===== src/rtl/fp16_dot_feeder.sv =====
// Sequencer that streams buffered fp16 operand pairs into the dot-product MAC over start/done.
// Optional handshake watchdog: define FEEDER_TIMEOUT_EN.
module fp16_dot_feeder #(
  parameter int DEPTH   = 12,
  parameter int AW      = 4,
  parameter int TIMEOUT = 64
) (
  input  logic          clk83,
  input  logic          reset83,
  input  logic          wr_en83,
  input  logic [AW-1:0] wr_addr83,
  input  logic [15:0]   wr_a83,
  input  logic [15:0]   wr_b83,
  input  logic [AW:0]   len83,
  input  logic          go83,
  output logic          busy83,
  output logic          start83,
  output logic [15:0]   a83,
  output logic [15:0]   b83,
  input  logic          done83,
  input  logic [15:0]   ans83,
  output logic [15:0]   result83,
  output logic          result_valid83,
  output logic          err83
);

  localparam logic [1:0] S_IDLE    = 2'd0;
  localparam logic [1:0] S_DRIVE   = 2'd1;
  localparam logic [1:0] S_RELEASE = 2'd2;
  localparam logic [AW:0] DEPTH_L  = (AW+1)'(DEPTH);

  logic [15:0] mem_a [0:DEPTH-1];
  logic [15:0] mem_b [0:DEPTH-1];

  logic [1:0]    state_q, state_d;
  logic [AW-1:0] idx_q, idx_d;
  logic [AW:0]   len_q, len_d;
  logic          start_q, start_d;
  logic          busy_q, busy_d;
  logic [15:0]   a_q, a_d;
  logic [15:0]   b_q, b_d;
  logic [15:0]   result_q, result_d;
  logic          rv_q, rv_d;
  logic          err_q, err_d;
  logic [AW-1:0] idx_nxt;
  logic          last;

`ifdef FEEDER_TIMEOUT_EN
  localparam int CW = $clog2(TIMEOUT + 1);
  logic [CW-1:0] cnt_q, cnt_d;
`endif

  // Operand buffers are not reset and are frozen while a sequence runs.
  always_ff @(posedge clk83) begin
    if (wr_en83 && !busy_q && ({1'b0, wr_addr83} < DEPTH_L)) begin
      mem_a[wr_addr83] <= wr_a83;
      mem_b[wr_addr83] <= wr_b83;
    end
  end

  assign idx_nxt = idx_q + 1'b1;
  assign last    = ({1'b0, idx_q} == (len_q - 1'b1));

  always_comb begin
    state_d  = state_q;
    idx_d    = idx_q;
    len_d    = len_q;
    start_d  = start_q;
    busy_d   = busy_q;
    a_d      = a_q;
    b_d      = b_q;
    result_d = result_q;
    rv_d     = 1'b0;
    err_d    = 1'b0;
`ifdef FEEDER_TIMEOUT_EN
    cnt_d    = cnt_q;
`endif
    case (state_q)
      S_IDLE: begin
        if (go83) begin
          if ((len83 != '0) && (len83 <= DEPTH_L)) begin
            len_d   = len83;
            idx_d   = '0;
            a_d     = mem_a[0];
            b_d     = mem_b[0];
            start_d = 1'b1;
            busy_d  = 1'b1;
            state_d = S_DRIVE;
`ifdef FEEDER_TIMEOUT_EN
            cnt_d   = '0;
`endif
          end else begin
            err_d = 1'b1;
          end
        end
      end
      S_DRIVE: begin
        if (done83) begin
          if (last) result_d = ans83;
          start_d = 1'b0;
          state_d = S_RELEASE;
`ifdef FEEDER_TIMEOUT_EN
          cnt_d   = '0;
`endif
        end
`ifdef FEEDER_TIMEOUT_EN
        else if (cnt_q == CW'(TIMEOUT - 1)) begin
          start_d = 1'b0;
          err_d   = 1'b1;
          busy_d  = 1'b0;
          state_d = S_IDLE;
        end else begin
          cnt_d = cnt_q + 1'b1;
        end
`endif
      end
      S_RELEASE: begin
        if (!done83) begin
          if (last) begin
            rv_d    = 1'b1;
            busy_d  = 1'b0;
            state_d = S_IDLE;
          end else begin
            idx_d   = idx_nxt;
            a_d     = mem_a[idx_nxt];
            b_d     = mem_b[idx_nxt];
            start_d = 1'b1;
            state_d = S_DRIVE;
`ifdef FEEDER_TIMEOUT_EN
            cnt_d   = '0;
`endif
          end
        end
`ifdef FEEDER_TIMEOUT_EN
        else if (cnt_q == CW'(TIMEOUT - 1)) begin
          err_d   = 1'b1;
          busy_d  = 1'b0;
          state_d = S_IDLE;
        end else begin
          cnt_d = cnt_q + 1'b1;
        end
`endif
      end
      default: begin
        start_d = 1'b0;
        busy_d  = 1'b0;
        state_d = S_IDLE;
      end
    endcase
  end

  always_ff @(posedge clk83 or posedge reset83) begin
    if (reset83) begin
      state_q  <= S_IDLE;
      idx_q    <= '0;
      len_q    <= '0;
      start_q  <= 1'b0;
      busy_q   <= 1'b0;
      a_q      <= '0;
      b_q      <= '0;
      result_q <= '0;
      rv_q     <= 1'b0;
      err_q    <= 1'b0;
`ifdef FEEDER_TIMEOUT_EN
      cnt_q    <= '0;
`endif
    end else begin
      state_q  <= state_d;
      idx_q    <= idx_d;
      len_q    <= len_d;
      start_q  <= start_d;
      busy_q   <= busy_d;
      a_q      <= a_d;
      b_q      <= b_d;
      result_q <= result_d;
      rv_q     <= rv_d;
      err_q    <= err_d;
`ifdef FEEDER_TIMEOUT_EN
      cnt_q    <= cnt_d;
`endif
    end
  end

  assign busy83         = busy_q;
  assign start83        = start_q;
  assign a83            = a_q;
  assign b83            = b_q;
  assign result83       = result_q;
  assign result_valid83 = rv_q;
  assign err83          = err_q;

endmodule


===== config.mk =====
export PLATFORM = asap7
export DESIGN_NAME = fp16_dot_feeder
export DESIGN_NICKNAME = d
export VERILOG_FILES = /design/src/rtl/fp16_dot_feeder.sv
export SDC_FILE = /design/constraint.sdc
export NUM_CORES = 1
export LEC_CHECK = 0
export BUFFER_PORTS_ARGS = -buffer_cell BUFx2_ASAP7_75t_R
export CAP_MARGIN = 20
export CORE_MARGIN = 2.5
export CORE_UTILIZATION = 55
export CORNER = BC
export CTS_CLUSTER_DIAMETER = 8
export DETAILED_ROUTE_END_ITERATION = 7
export PLACE_DENSITY = 0.78
export SETUP_SLACK_MARGIN = 15.0
export SLEW_MARGIN = 5
export SYNTH_ARGS = -nofsm -noshare
export SYNTH_HDL_FRONTEND = slang
export SYNTH_SLANG_ARGS = --single-unit

===== constraint.sdc =====
# times in ps, capacitances in fF
create_clock -name clk83 -period 209 [get_ports clk83]
set_input_delay 41.8 -clock clk83 [delete_from_list [all_inputs] [get_ports clk83]]
set_output_delay 41.8 -clock clk83 [all_outputs]
set_load 3 [all_outputs]

===== asap7_excerpts/config.mk =====
# Some lines of asap7/config.mk
# The design's config.mk overrides what is set with ?=.
export DONT_USE_CELLS          = *x1p*_ASAP7* *xp*_ASAP7*
export DONT_USE_CELLS          += SDF* ICG*
export IO_PLACER_H             ?= M4
export IO_PLACER_V             ?= M5
export MIN_ROUTING_LAYER       ?= M2
export MIN_CLK_ROUTING_LAYER   ?= M4
export MAX_ROUTING_LAYER       ?= M7

===== asap7_excerpts/tech.lef =====
# Some lines of asap7/lef/asap7_tech_1x_201209.lef
LAYER M2
  TYPE ROUTING ;
  DIRECTION HORIZONTAL ;
  WIDTH 0.018 ;
  PITCH 0.045 0.036 ;
END M2
LAYER M3
  TYPE ROUTING ;
  DIRECTION VERTICAL ;
  PITCH 0.036 ;
  WIDTH 0.018 ;
END M3
LAYER M4
  TYPE ROUTING ;
  DIRECTION HORIZONTAL ;
  PITCH 0.048 ;
  WIDTH 0.024 ;
END M4
LAYER M5
  TYPE ROUTING ;
  DIRECTION VERTICAL ;
  PITCH 0.048 ;
  WIDTH 0.024 ;
END M5
LAYER M6
  TYPE ROUTING ;
  DIRECTION HORIZONTAL ;
  PITCH 0.064 ;
  WIDTH 0.032 ;
END M6
LAYER M7
  TYPE ROUTING ;
  DIRECTION VERTICAL ;
  PITCH 0.064 ;
  WIDTH 0.032 ;
  TYPE ROUTING ;
  DIRECTION VERTICAL ;
END M7
# Some lines of asap7/lef/asap7sc7p5t_28_R_1x_220121a.lef
SITE asap7sc7p5t
  CLASS CORE ;
  SIZE 0.054 BY 0.270 ;
END asap7sc7p5t

===== asap7_excerpts/setRC.tcl =====
# Some lines of asap7/setRC.tcl
# Resistance in kohm and capacitance in fF, per um of wire. Final timing uses extracted values instead.
set_layer_rc -layer M2 -resistance 4.62311E-02 -capacitance 1.84542E-01
set_layer_rc -layer M3 -resistance 3.63251E-02 -capacitance 1.53955E-01
set_layer_rc -layer M4 -resistance 2.03083E-02 -capacitance 1.89434E-01
set_layer_rc -layer M5 -resistance 1.93005E-02 -capacitance 1.71593E-01
set_layer_rc -layer M6 -resistance 1.18619E-02 -capacitance 1.76146E-01
set_layer_rc -layer M7 -resistance 1.25311E-02 -capacitance 1.47030E-01
set_wire_rc -signal -resistance 3.23151E-02 -capacitance 1.73323E-01
set_wire_rc -clock -resistance 5.13971E-02 -capacitance 1.44549E-01

===== asap7_excerpts/cells.lib =====
/* Parts of the Liberty data used for synthesis and timing (excerpt, values as in the source).
   Cells: for some kinds of gate, the type with the most instances after synthesis of run 1. It also
   covers part of the worst setup path after synthesis of run 1. Delay tables are given for some
   arcs of that path. Where several tables fit an arc's edges, the slowest sets its delay; tables
   that set no delay on this path are left out. The other tables are samples, cut to their first
   index points. All files have the units and conditions of the first. Everything else is left out.
   */
/* asap7/lib/NLDM/asap7sc7p5t_AO_RVT_FF_nldm_211120.lib.gz */
library (asap7sc7p5t_AO_RVT_FF_nldm_211120) {
  delay_model : table_lookup;
  capacitive_load_unit (1,ff);
  leakage_power_unit : "1pW";
  time_unit : "1ps";
  voltage_unit : "1V";
  nom_temperature : 0;
  nom_voltage : 0.77;
  operating_conditions (PVT_0P77V_0C) {
    process : 1;
    temperature : 0;
    voltage : 0.77;
  }
  power_lut_template (power_template_7x7_x1) {
    variable_1 : input_transition_time;
    variable_2 : total_output_net_capacitance;
  }
  cell (AO21x1_ASAP7_75t_R) {
    area : 0.08748;
    leakage_power () {
      value : 82.0151;
    }
    pin (Y) {
      direction : output;
      function : "(A1 * A2) + (B)";
      max_capacitance : 46.08;
      internal_power () {
        related_pin : "B";
        when : "(!A1 * !A2)";
        rise_power (power_template_7x7_x1) {
          index_1 ("5, 10");
          index_2 ("0.72, 1.44, 2.88");
          values ( \
            "0.124563, 0.130423, 0.135505", \
            "0.118582, 0.123404, 0.128664" \
          );
        }
      }
    }
    pin (A1) {
      direction : input;
      capacitance : 0.620008;
      rise_capacitance : 0.620008;
      fall_capacitance : 0.611597;
    }
    pin (A2) {
      direction : input;
      capacitance : 0.634173;
      rise_capacitance : 0.634173;
      fall_capacitance : 0.634001;
    }
    pin (B) {
      direction : input;
      capacitance : 0.634463;
      rise_capacitance : 0.626818;
      fall_capacitance : 0.634463;
    }
  }
}
/* asap7/lib/NLDM/asap7sc7p5t_INVBUF_RVT_FF_nldm_220122.lib.gz */
library (asap7sc7p5t_INVBUF_RVT_FF_nldm_211120) {
  cell (BUFx2_ASAP7_75t_R) {
    area : 0.0729;
    leakage_power () {
      value : 86.9786;
    }
    pin (Y) {
      direction : output;
      function : "A";
      max_capacitance : 92.16;
    }
    pin (A) {
      direction : input;
      capacitance : 0.577042;
      rise_capacitance : 0.577042;
      fall_capacitance : 0.576706;
    }
  }
  cell (INVx1_ASAP7_75t_R) {
    area : 0.04374;
    leakage_power () {
      value : 32.6162;
    }
    pin (Y) {
      direction : output;
      function : "!A";
      max_capacitance : 46.08;
    }
    pin (A) {
      direction : input;
      capacitance : 0.683716;
      rise_capacitance : 0.683678;
      fall_capacitance : 0.683716;
    }
  }
}
/* asap7/lib/NLDM/asap7sc7p5t_OA_RVT_FF_nldm_211120.lib.gz */
library (asap7sc7p5t_OA_RVT_FF_nldm_211120) {
  lu_table_template (delay_template_7x7_x1) {
    variable_1 : input_net_transition;
    variable_2 : total_output_net_capacitance;
  }
  cell (OA21x2_ASAP7_75t_R) {
    area : 0.10206;
    pin (Y) {
      direction : output;
      function : "(A1 * B) + (A2 * B)";
      max_capacitance : 92.16;
      timing () {
        related_pin : "A2";
        timing_sense : positive_unate;
        timing_type : combinational;
        cell_rise (delay_template_7x7_x1) {
          index_1 ("5, 10, 20, 40, 80, 160, 320");
          index_2 ("1.44, 2.88, 5.76, 11.52, 23.04, 46.08, 92.16");
          values ( \
            "15.2143, 17.7537, 22.1247, 30.0631, 45.4002, 75.8248, 136.576", \
            "16.5926, 19.1316, 23.4977, 31.4478, 46.7988, 77.2226, 137.975", \
            "19.3188, 21.8512, 26.2193, 34.1652, 49.5141, 79.9477, 140.704", \
            "23.0486, 25.6471, 30.0836, 38.1596, 53.4996, 83.9296, 144.691", \
            "27.9889, 30.6304, 35.08, 43.1209, 58.5988, 89.0958, 149.844", \
            "34.1235, 36.9987, 41.5767, 49.6588, 64.9275, 95.4723, 156.282", \
            "41.4966, 44.7201, 49.645, 57.9895, 73.3779, 103.632, 164.604" \
          );
        }
      }
    }
    pin (A1) {
      direction : input;
      capacitance : 0.618357;
      rise_capacitance : 0.61012;
      fall_capacitance : 0.618357;
    }
    pin (A2) {
      direction : input;
      capacitance : 0.64849;
      rise_capacitance : 0.64849;
      fall_capacitance : 0.648421;
    }
    pin (B) {
      direction : input;
      capacitance : 0.636321;
      rise_capacitance : 0.636321;
      fall_capacitance : 0.629252;
    }
  }
}
/* asap7/lib/NLDM/asap7sc7p5t_SIMPLE_RVT_FF_nldm_211120.lib.gz */
library (asap7sc7p5t_SIMPLE_RVT_FF_nldm_250407) {
  lu_table_template (delay_template_7x7) {
    variable_1 : input_net_transition;
    variable_2 : total_output_net_capacitance;
  }
  cell (NOR2x1_ASAP7_75t_R) {
    area : 0.08748;
    cell_leakage_power : 45.8729;
    leakage_power () {
      value : 45.8729;
    }
    pin (Y) {
      direction : output;
      function : "(!A * !B)";
      max_capacitance : 46.08;
    }
    pin (A) {
      direction : input;
      capacitance : 1.08944;
      rise_capacitance : 1.05275;
      fall_capacitance : 1.08944;
    }
    pin (B) {
      direction : input;
      capacitance : 1.10419;
      rise_capacitance : 1.10419;
      fall_capacitance : 1.10223;
    }
  }
  cell (XNOR2x2_ASAP7_75t_R) {
    area : 0.16038;
    pin (Y) {
      direction : output;
      function : "(A * B) + (!A * !B)";
      max_capacitance : 92.16;
      timing () {
        related_pin : "A";
        timing_sense : negative_unate;
        timing_type : combinational;
        when : "!B";
        cell_fall (delay_template_7x7) {
          index_1 ("5, 10, 20, 40, 80, 160, 320");
          index_2 ("1.44, 2.88, 5.76, 11.52, 23.04, 46.08, 92.16");
          values ( \
            "24.3923, 26.9705, 31.2209, 38.5951, 52.3085, 79.1739, 132.686", \
            "25.8455, 28.4222, 32.6686, 40.0431, 53.757, 80.6334, 134.165", \
            "28.2334, 30.7988, 35.0457, 42.4132, 56.1296, 83.0013, 136.508", \
            "31.4746, 34.0404, 38.2794, 45.6578, 59.3704, 86.2208, 139.728", \
            "35.9253, 38.4857, 42.7374, 50.1081, 63.826, 90.6592, 144.152", \
            "41.8263, 44.3964, 48.6466, 56.0365, 69.7574, 96.5921, 150.071", \
            "49.7777, 52.2602, 56.5202, 63.9578, 77.6851, 104.574, 158.075" \
          );
        }
      }
    }
    pin (A) {
      direction : input;
      capacitance : 1.08224;
      rise_capacitance : 1.07583;
      fall_capacitance : 1.08224;
    }
    pin (B) {
      direction : input;
      capacitance : 1.01434;
      rise_capacitance : 1.01434;
      fall_capacitance : 0.918217;
    }
  }
}
/* asap7/lib/NLDM/asap7sc7p5t_SEQ_RVT_FF_nldm_220123.lib */
library (asap7sc7p5t_SEQ_RVT_FF_nldm_220123) {
  power_lut_template (passive_power_template_7x1) {
    variable_1 : input_transition_time;
  }
  cell (DFFHQNx1_ASAP7_75t_R) {
    area : 0.2916;
    leakage_power () {
      value : 150.698;
    }
    pin (QN) {
      direction : output;
      function : "IQN";
      max_capacitance : 46.08;
    }
    pin (CLK) {
      direction : input;
      capacitance : 0.52201;
      rise_capacitance : 0.517449;
      fall_capacitance : 0.52201;
      internal_power () {
        when : "(!D * !QN)";
        fall_power (passive_power_template_7x1) {
          index_1 ("5, 10, 20");
          values ( \
            "0.729938, 0.724046, 0.718802" \
          );
        }
      }
    }
    pin (D) {
      direction : input;
      capacitance : 0.62135;
      rise_capacitance : 0.62135;
      fall_capacitance : 0.619256;
    }
    ff (IQN,IQNN) {
      clocked_on : "CLK";
      next_state : "!D";
    }
  }
}

# Word level (Yosys, flattened, before mapping)
# Memory sizes are Yosys's and may differ from the RTL's.
# Cells that the tools add are included.
# W data, S select, Z words.
word_totals:
  reg_bits: 63
  mem_bits_rw: 384
  input_bits: 62
  out_inout_bits: 52
  memories: 2
classes:
  addsub: 2
  order_cmp: 2
  n_eq_ne: 9
  n_mux: 38
  n_bitwise: 1
  n_reduce_logical: 13
memory_table:
  columns: ["name", "words", "word_bits", "read_ports", "rd_ports_with_merged_regs", "write_ports", "line", "source"]
  rows:
  - ["mem_a", 12, 16, 2, 0, 1, "32", "logic [15:0] mem_a [0:DEPTH-1];"]
  - ["mem_b", 12, 16, 2, 0, 1, "33", "logic [15:0] mem_b [0:DEPTH-1];"]
op_table:
  columns: ["cell", "count"]
  rows:
  - ["$mux W16", 8]
  - ["$pmux W16 S2", 2]
  - ["$mux W1", 16]
  - ["$mux W4", 4]
  - ["$reduce_and A5 Y1", 3]
  - ["$ne A2 B2 Y1 const B", 6]
  - ["$mux W2", 4]
  - ["$pmux W4 S2", 1]
  - ["$pmux W1 S3", 2]
  - ["$pmux W2 S3", 1]
  - ["$reduce_and A3 Y1", 2]
  - ["$eq A4 B5 Y1", 1]
  - ["$le A5 B4 Y1 const B", 1]
  - ["$reduce_bool A5 Y1", 1]
  - ["$sub A5 B1 Y5 const B", 1]
  - ["$add A4 B1 Y4 const B", 1]
  - ["$lt A4 B4 Y1 const B", 1]
  - ["$reduce_and A4 Y1", 1]
  - ["$logic_and A1 B1 Y1", 3]
  - ["$eq A2 B1 Y1 const B", 1]
  - ["$eq A2 B2 Y1 const B", 1]
  - ["$logic_not A2 Y1", 1]
  - ["$reduce_bool A2 Y1", 1]
  - ["$logic_not A1 Y1", 1]
  - ["$not A1 Y1", 1]

# Logic depth before layout (Yosys ltp)
# Gate-level depths: netlist of run 1.
depth:
  depth_word: 5
  depth_mapped: 9

# Worst setup path after synthesis of run 1
# No wires, ideal clock.
synth_timing:
  path_type: "reg-to-reg"
  start: "register len_q[1]"
  end: "register result_q[0], in the netlist result83[0]"
  setup_time_ps: 14.7
  t_arrival_ps: 213.3
  required_ps: 194.3
  path_slack_ps: -19.0
  stages_incl_launch_ff: 8
  path_buffers: 1
  period_less_slack_ps: 228.0
  path_cell_list: "DFFASRHQNx1 AND3x1 XNOR2x2 AO21x2 NOR2x1 AND3x2 BUFx3 OA21x2"
synth_between:
  elab_chain_len: 3
synth_rtl:
  columns: ["item", "line", "source"]
  rows:
  - ["from (decl)", "37", "logic [AW:0] len_q, len_d;"]
  - ["from (signal assigned)", "170", "len_q <= len_d;"]
  - ["$sub A5 B1 Y5", "62", "assign last = ({1'b0, idx_q} == (len_q - 1'b1));"]
  - ["$eq A4 B5 Y1", "62", null]
  - ["$reduce_and A3 Y1 (no source line)", null, null]
  - ["to (signal assigned)", "175", "result_q <= result_d;"]
  - ["to (decl)", "42", "logic [15:0] result_q, result_d;"]
# Every way passes these cells.
# A chain may end at the register's enable or synchronous reset.

# Worst setup path after layout of run 1
layout_timing:
  start: "register idx_q[0]"
  end: "register b_q[14], in the netlist b83[14]"
layout_between:
  elab_chain_len: 5
  elab_cells_between_ends: 8
  classes_between: "add/sub: 1; eq/ne: 2; mux: 3; reduce/logical: 1; memory: 1"
layout_rtl:
  columns: ["item", "line", "source"]
  rows:
  - ["from (decl)", "36", "logic [AW-1:0] idx_q, idx_d;"]
  - ["from (signal assigned)", "169", "idx_q <= idx_d;"]
  - ["$add A4 B1 Y4", "61", "assign idx_nxt = idx_q + 1'b1;"]
  - ["$mem_v2 Z12 W16", null, null]
  - ["$mux W16", "119", "if (last) begin"]
  - ["$mux W16", "118", "if (!done83) begin"]
  - ["$pmux W16 S2", "78", "case (state_q)"]
  - ["to (signal assigned)", "160", "b_q <= '0;"]
  - ["to (signal assigned)", "174", "b_q <= b_d;"]
  - ["to (decl)", "41", "logic [15:0] b_q, b_d;"]
# Parallel ways exist; a longest one is shown, timed or not. The select of a mux whose other input is x is not followed.

# Cells and area after synthesis of run 1, for the excerpt's cell types
synth_cells_by_type:
  columns: ["cell_type", "count", "area_um2"]
  rows:
  - ["AO21x1", 442, 38.666]
  - ["NOR2x1", 400, 34.992]
  - ["DFFHQNx1", 384, 111.974]
  - ["BUFx2", 182, 13.268]
  - ["INVx1", 130, 5.686]
  - ["OA21x2", 78, 7.961]
  - ["XNOR2x2", 3, 0.481]
  - ["other types (34)", 573, 81.575]
  - ["total", 2192, 294.603]

# Slew, load and delay along the worst setup path after synthesis of run 1
# No wires, ideal clock.
synth_launch:
  path_type: "reg-to-reg"
  launch_clk_at_ps: 0.0
synth_path_arcs:
  columns: ["cell_type", "arc", "edge_in_out", "input_slew_ps", "load_fF", "cell_delay_ps", "t_out_ps"]
  rows:
  - ["DFFASRHQNx1", "CLK to QN", "rise to rise", 0.0, 5.08, 52.2, 52.2]
  - ["AND3x1", "B to Y", "rise to rise", 40.0, 2.59, 28.6, 80.8]
  - ["XNOR2x2", "A to Y", "rise to fall", 20.4, 0.64, 26.9, 107.6]
  - ["AO21x2", "B to Y", "fall to fall", 6.6, 3.79, 22.3, 130.0]
  - ["NOR2x1", "A to Y", "fall to rise", 13.8, 3.15, 15.4, 145.4]
  - ["AND3x2", "B to Y", "rise to rise", 24.5, 4.58, 30.0, 175.5]
  - ["BUFx3", "A to Y", "rise to rise", 19.8, 6.48, 21.0, 196.5]
  - ["OA21x2", "A2 to Y", "rise to rise", 16.3, 0.62, 16.9, 213.3]
synth_path_end:
  t_arrival_ps: 213.3
  required_ps: 194.3
  path_slack_ps: -19.0

==> results.md, run 1 <==
| Step | Metric | This run |
| --- | --- | --- |
| status | Status | finished, violations left |
| status | Failing checks | setup timing |
| logic synthesis | Synth top area share | 38.0% |
| sta | Shortest period the worst path allows | 234 ps |
| power | Internal power contribution | 11,700 uW |
| worst setup path | Start-to-end type of the worst setup path | register to register |
| detailed routing | Number of nets with antenna violations after routing | 0 |
| min path | Class of the tightest hold or removal check | input pin to register |
| clocking | Insertion delay to the later sink of the worst-skew pair | 80 ps |
| detailed routing | First-pass iteration count of the detailed router | 4 |
| sta | Final max-slew violation count | 0 |
| worst setup path | Top fanout value on the critical path | 21 |
| power | Combinational Power Share | 41.6% |
| power | Standby leakage power | 0.217 uW |
| logic synthesis | Synthesized cell area | 295 um^2 |
| detailed routing | Average wire per standard cell | 2.60 um |
| final layout | Post-route core utilization | 66.6% |
| clocking | Clock root buffer | BUFx8_ASAP7_75t_R |
| clocking | Clk pin slew, worst setup/hold paths | 16 ps |
| logic synthesis | Most area-consuming cells after synthesis | DFFHQNx1_ASAP7_75t_R (38%), AO21x1_ASAP7_75t_R (13%), NOR2x1_ASAP7_75t_R (12%), DFFASRHQNx1_ASAP7_75t_R (8.1%), BUFx2_ASAP7_75t_R (4.5%) |
| logic synthesis | Cell count after synthesis | 2,192 |
| grt | Global-route wire length before repair | 10,500 um |
| floorplan | Top-level port count | 114 |
| detailed routing | Per-cell via count in the routed design | 7.70 |
| logic synthesis | Most common flop cell mapped by yosys | DFFHQNx1_ASAP7_75t_R |
| placed design | Last weighted congestion value of the routability-driven placer | 0.572 |
| grt | All-Layer GR Usage | 10.2% |
| power | Final Total Pwr | 17,400 uW |
| final layout | Number of nets in the final layout | 2,580 |
| placed design | Placed standard-cell area | 313 um^2 |
| clocking | Maximum buffer depth of the clock tree | 3 |
| logic synthesis | Distinct cells, synth | 41 |
| clocking | TritonCTS buffer count | 30 |
| logic synthesis | Fraction of the yosys area taken by sequential cells | 46.1% |
| final layout | Area grow syn2layout | 18.2% |
| worst setup path | Data arrival at the endpoint of the critical path | 305 ps |
| detailed routing | DRC violations left | 0 |
| worst setup path | CP cell instances | BUFx6f, BUFx12f, BUFx6f, NAND2x1, OA211x2, AO21x1, AO22x1, OR4x1, OA21x2 |
| power | Register share of total power | 41.1% |
| detailed routing | Via count | 20.9k |
| final layout | Share of final-layout standard cells stronger than drive strength 1 | 34.6% |
| job | Max capacitance violation total | 0 |
| clocking | CTS tree | done |
| logic synthesis | Cell taking the most area after synthesis | DFFHQNx1_ASAP7_75t_R |
| sta | Hold Violations, Final | 0 |
| floorplan | Area of the placeable core | 523 um^2 |
| clocking | Htree depth | 1 |
| sta | Ratio of final minimum period to clock period | 112% |
| logic synthesis | Syn_area_per_cell | 0.134 um^2 |
| power | Portion of total power attributed to the clock network | 17.2% |
| placed design | Count of input and output buffers | 113 |
| worst setup path | Endpoint kind of the worst setup timing path | register |
| sta | Slew at the pin with the worst max-slew slack | 81.9 ps |
| sta | Final setup viols | 56 |
| final layout | Final std cell area, no fill | 348 um^2 |
| placed design | Cell Count Post-Placement | 2,492 |
| worst setup path | Cell family with most CP delay | compound AO/OA/AOI/OAI gates |
| power | Power dissipated by switching net loads | 5680 uW |
| grt | Via count of the first global-routing pass | 18.8k |
| worst setup path | Most common cell type on the critical path | BUFx6f_ASAP7_75t_R |
| worst setup path | Element type at the critical path start | register |
| sta | Setup repair after global routing missed its margin | true |
| sta | Worst slew slack as a fraction of its limit | 74.4% |
| worst setup path | Required time at the worst-slack endpoint | 280 ps |
| logic synthesis | Number of warnings reported in the yosys synthesis log | 1 |
| detailed routing | Count of routing violations after the opening detailed-route iteration | 529 |
| detailed routing | Total wire length after detailed routing | 7030 um |
| floorplan | Width of the die | 28.1 um |
| clocking | Sinks on the clock net | 447 |
| grt | Pin count of the biggest net entering global routing | 36 |
| logic synthesis | Async set-or-reset flop fraction in the synthesized netlist | 14.1% |
| floorplan | Height of the chip | 28.1 um |
| grt | Remaining global-route overflow | 0 |
| worst setup path | Critical-path cell with the highest stage delay | DFFASRHQNx1_ASAP7_75t_R |
| final layout | Non-Filler Instances | 2,710 |
| floorplan | Num rows | 84 |
| sta | Final hold slack | 2.41 ps |
| final layout | Antenna Cells | 0 |
| sta | Worst setup margin | -25.0 ps |
| logic synthesis | Number of synthesized register bits | 447 |
| power | Switching fraction of total power | 32.7% |
| power | Cell area power density | 49,800 nW/um^2 |
| placed design | Total half-perimeter wirelength after legalization and detailed placement | 4780 um |
| power | Worst ir drop on vdd | 0.0160 V |
| sta | Maximum frequency from static timing analysis | 4.27 GHz |
| sta | Maximum clock skew at final layout | 9.43 ps |
| floorplan | Total die area | 792 um^2 |
| floorplan | Initial cell density of the core | 56.3% |
| worst setup path | Buf+Inv Stages, Crit Path | 3 |
| worst setup path | Largest stage delay on the critical path | 46 ps |
| final layout | Count of filler cells inserted in the layout | 2,372 |
==> layout by cell type (no fill, tap or decap), drive strengths merged, types with 20 or more instances in the layout <==
| cell type | synthesis | final |
|---|---|---|
| AND2 | 51 | 51 |
| AND3 | 28 | 28 |
| AO21 | 443 | 443 |
| AO221 | 21 | 21 |
| AOI21 | 26 | 26 |
| BUF | 198 | 465 |
| DFFASRHQN | 63 | 63 |
| DFFHQN | 384 | 384 |
| INV | 131 | 138 |
| NAND2 | 65 | 65 |
| NOR2 | 400 | 400 |
| OA21 | 78 | 78 |
| OA211 | 85 | 85 |
| OA22 | 56 | 56 |
| OA222 | 21 | 21 |
| OAI21 | 23 | 23 |
| OR2 | 47 | 47 |
| OR3 | 20 | 20 |
| TIEHI | 1 | 63 |
==> final cells by class <==
type	count	area (um^2)	area share, %
Sequential cell	447	136	39.0
Clock buffer	35	10.3	2.95
Inverter	131	5.86	1.68
Tie cell	63	2.76	0.791
Timing Repair Buffer	430	42.0	12.1
Clock inverter	21	5.82	1.67
Multi-Input combinational cell	1415	141	40.4
Tap cell	168	4.90	1.41
==> power by group through the flow <==
stage          logic [uW]  registers (uW)  clock network (uW)
6_report             7230            7140                2990
4_1_cts              7010            7110                2990
3_5_place_dp         6670            7220                   0
2_1_floorplan        5670            7070                   0
5_1_grt              7510            7220                3080
3_3_place_gp         6600            7200                   0
==> cells in the mapped netlist, drive strengths merged (2+ instances only) <==
cell type  count
AND4           8
OR4           11
NAND2         65
OR3           20
OA22          56
AO22          11
OA222         21
OA211         85
AO21         443
AND2          51
DFFHQN       384
AND3          28
NOR2         400
BUF          198
OR2           47
OAI21         23
INV          131
DFFASRHQN     63
AO221         21
AOI21         26
NOR3           3
AO32           2
XNOR2          4
OA21          78
AOI211        10
==> final timing paths <==
kind / start / endpoint / slack [ps] / depth (start not counted)
max reg2reg: idx_q[0] / b83[14] / -25 / 9
max: idx_q[0] / b83[14] / -25 / 9
min reg2reg: len_q[4] / len_q[4] / 45 / 1
min: wr_a83[12] / mem_a[1][12] / 2 / 3
min in group asynchronous: reset83 / b83[10] / 7 / 5
max in group asynchronous: reset83 / result83[0] / 165 / 5
==> tightest hold or removal path: cells and delay by family <==
| kind | cells | cell delay [ps] |
|---|---|---|
| buffers and inverters | 2 | 32 |
| AOI/OAI and AO/OA | 1 | 19 |
==> cells by family (layout without fill, tap and decap cells) <==
family          Yosys count  after routing  synth area share (%)
buf+inv                 329            617                  7.07
compound gates          777            777                  27.4
xor+xnor                  4              4                 0.223
simple gates            634            634                  19.1
other cells               1             63                0.0148
flops                   447            447                  46.1
==> timing repair <==
action,CTS,global route
resized for setup,53,100
setup buffers,22,18
endpoints found under the hold margin,420,4
endpoints found under the setup margin,152,241
hold buffers,111,4
pin swaps,11,15
cloned,3,4
==> metrics by stage <==
| stage | worst slack (ps) | setup TNS (ps) |
|---|---|---|
| 2_1_floorplan | -12.8 | -458 |
| 3_3_place_gp | -15.0 | -617 |
| 3_5_place_dp | -17.0 | -761 |
| 4_1_cts | -20.0 | -804 |
| 5_1_grt | -26.4 | -1192 |
| 6_report | -25.0 | -1075 |
==> registers in the layout, summed over array words and instances (netlist names) <==
register	cells
len_q	5
start83	1
busy83	1
mem_b	192
result83	16
a83	16
mem_a	192
b83	16
result_valid83	1
idx_q	4
state_q	2
err83	1
==> layer usage <==
| layer | vias up | routed length (um) | GRT usage (%) |
|---|---|---|---|
| M1 | 7994 | - | - |
| M2 | 11301 | 2630 | 25.4 |
| M3 | 1455 | 3210 | 19.7 |
| M4 | 111 | 1050 | 2.77 |
| M5 | 0 | 133 | 1.51 |
| M6 | 0 | 0 | 0 |
| M7 | - | 0 | 0 |
(Power assumes the default switching activity.)
==> run 2: changes to the inputs <==
Settings changed: GPL_TIMING_DRIVEN set to 0, PLACE_DENSITY 0.78 to 0.75.
Clock period 209 ps to 300 ps, I/O delays scaled along.
==> run 2 against run 1 <==
  * The run now ends clean
  * Hold slack improved by 1.5 ps
  * Register-to-register slack improved by 58 ps
  * Clock power fell by 30%
  * Power fell by 32%
  * Clock-buffer cell count fell by 1
  * Combinational power fell by 35%
  * Final cell count fell by 2.9%
  * Largest cell class unchanged
  * Wire length rose by 7.3%
  * Cell area fell by 5.5%
  * Sequential share of layout area rose by 2.3 points
  * Critical path depth did not move
==> results.md, run 2 (synthesized netlist as in run 1, its figures left out) <==
| Step | Metric | This run |
| --- | --- | --- |
| worst setup path | Required time at the worst-slack endpoint | 363 ps |
| final layout | Share of final-layout standard cells stronger than drive strength 1 | 30.7% |
| status | Status | completed |
| job | Max capacitance violation total | 0 |
| detailed routing | Via count | 21.4k |
| detailed routing | Total wire length after detailed routing | 7540 um |
| power | Cell area power density | 35,600 nW/um^2 |
| final layout | Area grow syn2layout | 11.7% |
| clocking | Clock root buffer | BUFx8_ASAP7_75t_R |
| final layout | Largest registers | mem_a x192, mem_b x192 |
| detailed routing | DRC violations left | 0 |
| clocking | Cts repair resizes | 0 |
| power | Power dissipated by switching net loads | 3950 uW |
| grt | All-Layer GR Usage | 10.9% |
| detailed routing | Average wire per standard cell | 2.87 um |
| detailed routing | Per-cell via count in the routed design | 8.12 |
| sta | Final setup viols | 0 |
| detailed routing | Count of routing violations after the opening detailed-route iteration | 579 |
| sta | Maximum clock skew at final layout | 10.5 ps |
| grt | Pin count of the biggest net entering global routing | 35 |
| worst setup path | Largest stage delay on the critical path | 43 ps |
| sta | Final max-slew violation count | 0 |
| clocking | Post-CTS setup buffer count | 0 |
| clocking | TritonCTS buffer count | 31 |
| clocking | Htree depth | 1 |
| detailed routing | Number of nets with antenna violations after routing | 0 |
| power | Switching fraction of total power | 33.7% |
| detailed routing | First-pass iteration count of the detailed router | 4 |
| sta | Slew at the pin with the worst max-slew slack | 101 ps |
| worst setup path | Critical-path cell with the highest stage delay | DFFASRHQNx1_ASAP7_75t_R |
| floorplan | Height of the chip | 28.1 um |
| min path | Class of the tightest hold or removal check | input pin to register |
| floorplan | Initial cell density of the core | 56.3% |
| clocking | Sinks on the clock net | 447 |
| worst setup path | CP cell instances | BUFx6f, BUFx4f, BUFx2, BUFx2, AND2x2, AO21x1, OA21x2, OA222x2, AOI21x1 |
| floorplan | Width of the die | 28.1 um |
| power | Internal power contribution | 7770 uW |
| grt | Global-route wire length before repair | 11,000 um |
| floorplan | Top-level port count | 114 |
| power | Final Total Pwr | 11,700 uW |
| final layout | Leading cell type in the layout, fill and taps excluded | AO21x1_ASAP7_75t_R |
| grt | Via count of the first global-routing pass | 18.5k |
| worst setup path | Element type at the critical path start | register |
| final layout | Commonest non-fill, non-tap cells in the layout | AO21x1_ASAP7_75t_R (442), NOR2x1_ASAP7_75t_R (400), DFFHQNx1_ASAP7_75t_R (384), BUFx2_ASAP7_75t_R (333), INVx1_ASAP7_75t_R (129) |
| sta | Setup repair after global routing missed its margin | false |
| sta | Worst slew slack as a fraction of its limit | 68.5% |
| worst setup path | Cell family with most CP delay | buffers and inverters |
| clocking | Clk pin slew, worst setup/hold paths | 15 ps |
| worst setup path | Start-to-end type of the worst setup path | register to register |
| sta | Maximum frequency from static timing analysis | 3.75 GHz |
| clocking | Insertion delay to the later sink of the worst-skew pair | 82 ps |
| placed design | Total half-perimeter wirelength after legalization and detailed placement | 5670 um |
| final layout | Antenna Cells | 0 |
| sta | Hold Violations, Final | 0 |
| power | Combinational Power Share | 39.8% |
| placed design | Count of input and output buffers | 113 |
| worst setup path | Buf+Inv Stages, Crit Path | 4 |
| sta | Post-route setup TNS | 0 ps |
| placed design | Last weighted congestion value of the routability-driven placer | 0.609 |
| worst setup path | Endpoint kind of the worst setup timing path | register |
| worst setup path | Top fanout value on the critical path | 10 |
| sta | Shortest period the worst path allows | 267 ps |
| floorplan | Num rows | 84 |
| floorplan | Area of the placeable core | 523 um^2 |
| power | Portion of total power attributed to the clock network | 17.9% |
| power | Register share of total power | 42.2% |
| power | Worst ir drop on vdd | 0.00933 V |
| worst setup path | Most common cell type on the critical path | BUFx2_ASAP7_75t_R |
| floorplan | Total die area | 792 um^2 |
| clocking | Hold Buf Count CTS | 37 |
| clocking | Maximum buffer depth of the clock tree | 3 |
| worst setup path | Data arrival at the endpoint of the critical path | 330 ps |
| grt | Remaining global-route overflow | 0 |
| clocking | CTS tree | done |
| power | Standby leakage power | 0.192 uW |
| sta | Ratio of final minimum period to clock period | 89.0% |
| final layout | Number of nets in the final layout | 2,500 |
[run 2: cell count changes in the layout (fill, tap and decap cells not counted), sizes merged]
cell,change
BUF,-82
INV,+7
CKINVDC,-4
[run 2: final cells by class]
| type | count | area, um^2 |
|---|---|---|
| multi-input combinational | 1415 | 138 |
| buffer | 198 | 15.1 |
| tie | 63 | 2.76 |
| timing repair buffer | 151 | 11.3 |
| sequential | 447 | 136 |
| clock buffer | 34 | 10.5 |
| fill | 2682 | 194 |
| tap | 168 | 4.90 |
| clock inverter | 24 | 5.19 |
| inverter | 131 | 5.76 |
[run 2: through the flow]
stage	std cells	instance area (um^2)	worst slack [ps]	hold slack (ps)	utilization, %
CTS	2631	329	41.8	0.0722	62.9
floorplan	2254	297	69.8	38.1	-
finish	2631	329	33.1	3.90	62.9
detailed placement	2536	311	38.6	40.5	59.4
global placement	2535	310	38.8	39.9	59.4
global route	2631	329	31.5	0.476	62.9
[run 2: power groups by stage]
stage	combinational [uW]	sequential [uW]	clock, uW
6_report	4670	4950	2100
3_5_place_dp	4600	5020	0
3_3_place_gp	4560	5000	0
5_1_grt	4840	5000	2170
2_1_floorplan	3930	4930	0
4_1_cts	4630	4950	2100
[run 2: layer usage]
| metal | track usage [%] | wire length (um) | part of all wire [%] | vias up |
|---|---|---|---|---|
| M1 | - | - | - | 7834 |
| M4 | 2.57 | 1030 | 14 | 125 |
| M5 | 1.39 | 126 | 1.7 | 0 |
| M2 | 27.5 | 2900 | 38 | 11756 |
| M6 | 0 | 0 | 0 | 0 |
| M7 | 0 | 0 | 0 | - |
| M3 | 21.4 | 3480 | 46 | 1652 |
[run 2: path summary, 6_finish.rpt]
kind                                 start      endpoint  slack [ps]  cells after the start
worst max-delay path              idx_q[0]       b83[12]          33                      9
worst min register to register      b83[5]        b83[5]          40                      1
min in group asynchronous          reset83       b83[14]          15                      3
worst max register to register    idx_q[0]       b83[12]          33                      9
max in group asynchronous          reset83   result83[2]         214                      4
worst min-delay path            wr_b83[15]  mem_b[9][15]           4                      2
==> run 3: changes to the inputs <==
Settings changed: PLACE_DENSITY 0.75 to 0.73.
Clock period 300 ps to 290 ps, I/O delays scaled along.
==> run 3 against run 2 <==
  * Non-clock buffer count rose by 1
  * Hold slack got worse by 0.21 ps
  * Combinational power grew 4%
  * Core utilization is 0.15 points lower
  * Sequential cell count stayed put
  * Clock power about the same
  * Global-route usage up 0.10 points
  * First-iteration DRC count decreased by 4.7%
  * Setup slack got worse by 11 ps
  * Final cell count is essentially flat
  * Wire length rose by 0.90%
  * Critical endpoint is now b83[1]
  * Largest cell class unchanged
  * Largest power group unchanged
==> results.md, run 3 (synthesized netlist as in run 1, its figures left out) <==
| Step | Metric | This run |
| --- | --- | --- |
| floorplan | Num rows | 84 |
| clocking | Clock root buffer | BUFx8_ASAP7_75t_R |
| sta | Worst slew slack as a fraction of its limit | 73.4% |
| detailed routing | DR WL M3 | 3530 um |
| floorplan | Height of the chip | 28.1 um |
| sta | Hold Violations, Final | 0 |
| clocking | Hold Buf Count CTS | 38 |
| detailed routing | Number of nets with antenna violations after routing | 0 |
| final layout | Flip-flop and latch area | 136 um^2 |
| final layout | Share of final-layout standard cells stronger than drive strength 1 | 30.7% |
| clocking | Insertion delay to the later sink of the worst-skew pair | 79 ps |
| clocking | Clk pin slew, worst setup/hold paths | 16 ps |
| grt | Global-route wire length before repair | 11,100 um |
| sta | Final setup viols | 0 |
| power | Standby leakage power | 0.192 uW |
| final layout | Area grow syn2layout | 11.5% |
| placed design | Count of input and output buffers | 113 |
| final layout | Antenna Cells | 0 |
| worst setup path | Start-to-end type of the worst setup path | register to register |
| power | Cell area power density | 36,700 nW/um^2 |
| floorplan | Initial cell density of the core | 56.3% |
| sta | Maximum clock skew at final layout | 9.76 ps |
| worst setup path | Top fanout value on the critical path | 10 |
| detailed routing | First-pass iteration count of the detailed router | 5 |
| power | Worst ir drop on vdd | 0.00944 V |
| clocking | Post-CTS setup buffer count | 0 |
| floorplan | Total die area | 792 um^2 |
| worst setup path | Required time at the worst-slack endpoint | 348 ps |
| placed design | Total half-perimeter wirelength after legalization and detailed placement | 5760 um |
| detailed routing | M4 wire length | 1070 um |
| worst setup path | Element type at the critical path start | register |
| grt | Remaining global-route overflow | 0 |
| final layout | Count of filler cells inserted in the layout | 2,738 |
| clocking | Sinks on the clock net | 447 |
| clocking | Htree depth | 1 |
| sta | Shortest period the worst path allows | 268 ps |
| clocking | Cts repair resizes | 0 |
| grt | Via count of the first global-routing pass | 18.7k |
| detailed routing | Count of routing violations after the opening detailed-route iteration | 552 |
| detailed routing | Via count | 21.3k |
| grt | M3 Resource Use GR | 22.0% |
| sta | Worst setup margin | 21.8 ps |
| grt | M2 GRT Util | 26.6% |
| job | Max capacitance violation total | 0 |
| floorplan | Top-level port count | 114 |
| floorplan | Width of the die | 28.1 um |
| grt | All-Layer GR Usage | 11.0% |
| final layout | Leading cell type in the layout, fill and taps excluded | AO21x1_ASAP7_75t_R |
| final layout | Number of nets in the final layout | 2,500 |
| clocking | CTS tree | done |
| sta | Slew at the pin with the worst max-slew slack | 85.1 ps |
| detailed routing | Average wire per standard cell | 2.90 um |
| floorplan | Area of the placeable core | 523 um^2 |
| final layout | Non-Filler Instances | 2,629 |
| sta | Maximum frequency from static timing analysis | 3.73 GHz |
| detailed routing | Total wire length after detailed routing | 7610 um |
| status | Status | completed |
| sta | Ratio of final minimum period to clock period | 92.5% |
| sta | Setup repair after global routing missed its margin | false |
| sta | Final hold slack | 3.68 ps |
| power | Final Total Pwr | 12,000 uW |
| detailed routing | DRC violations left | 0 |
| final layout | Commonest non-fill, non-tap cells in the layout | AO21x1_ASAP7_75t_R (442), NOR2x1_ASAP7_75t_R (400), DFFHQNx1_ASAP7_75t_R (384), BUFx2_ASAP7_75t_R (334), INVx1_ASAP7_75t_R (129) |
| detailed routing | Per-cell via count in the routed design | 8.11 |
| placed design | Last weighted congestion value of the routability-driven placer | 0.612 |
| grt | Most used routing layer | M2 |
| placed design | Cell Count Post-Placement | 2,536 |
| worst setup path | Endpoint kind of the worst setup timing path | register |
| min path | Class of the tightest hold or removal check | input pin to register |
| grt | Pin count of the biggest net entering global routing | 39 |
| sta | Post-route setup TNS | 0 ps |
| detailed routing | M2 routed wirelength after detailed routing | 2880 um |
| clocking | TritonCTS buffer count | 30 |
| final layout | Area occupied by multi-input gates | 138 um^2 |
| sta | Final max-slew violation count | 0 |
| final layout | Largest registers | mem_a x192, mem_b x192 |
| placed design | Placement-stage worst setup slack | 30.0 ps |
| clocking | Maximum buffer depth of the clock tree | 3 |
| worst setup path | Data arrival at the endpoint of the critical path | 327 ps |
| grt | Routing usage on M4 | 3.48% |
## run 3: per-layer routing
metal / share of wire, % / vias up
M2: 38 / 11772
M1: - / 7833
M3: 46 / 1578
M7: 0 / -
M5: 1.7 / 10
M6: 0.11 / 0
M4: 14 / 126
## run 3: cell type report
cell class,count,share of cell area (%)
Buffer,198,4.59
Clock inverter,20,1.39
Inverter,131,1.75
Multi-Input combinational cell,1415,42.0
Tie cell,63,0.839
Timing Repair Buffer,152,3.45
Clock buffer,35,3.12
Sequential cell,447,41.4
Tap cell,168,1.49
## run 3: worst paths after layout
kind                       startpoint           end  slack (ps)  depth (start not counted)
max in group asynchronous     reset83  result83[15]         207                          4
max reg2reg                  idx_q[0]        b83[1]          22                          8
min reg2reg                    b83[5]        b83[5]          40                          1
min in group asynchronous     reset83       b83[11]           8                          3
max                          idx_q[0]        b83[1]          22                          8
min                         wr_b83[3]  mem_b[11][3]           4                          3
## run 3: report_power, final
group,leakage [uW],switching [uW],internal (uW)
sequential,0.0657,832,4290
combinational,0.113,2220,2620
clock,0.0126,1010,1080
## run 3: metrics by stage
step           cell area [um^2]  util, %
2_1_floorplan               297        -
3_3_place_gp                310     59.4
3_5_place_dp                311     59.4
4_1_cts                     328     62.8
5_1_grt                     328     62.8
6_report                    328     62.8
## run 3: critical path, cell delays in order, from the launching register on
cell	delay, ps
DFFASRHQNx1_ASAP7_75t_R	44
BUFx6f_ASAP7_75t_R	19
BUFx2_ASAP7_75t_R	29
BUFx2_ASAP7_75t_R	32
BUFx2_ASAP7_75t_R	32
OA211x2_ASAP7_75t_R	26
OAI21x1_ASAP7_75t_R	10
OA211x2_ASAP7_75t_R	35
AOI21x1_ASAP7_75t_R	10
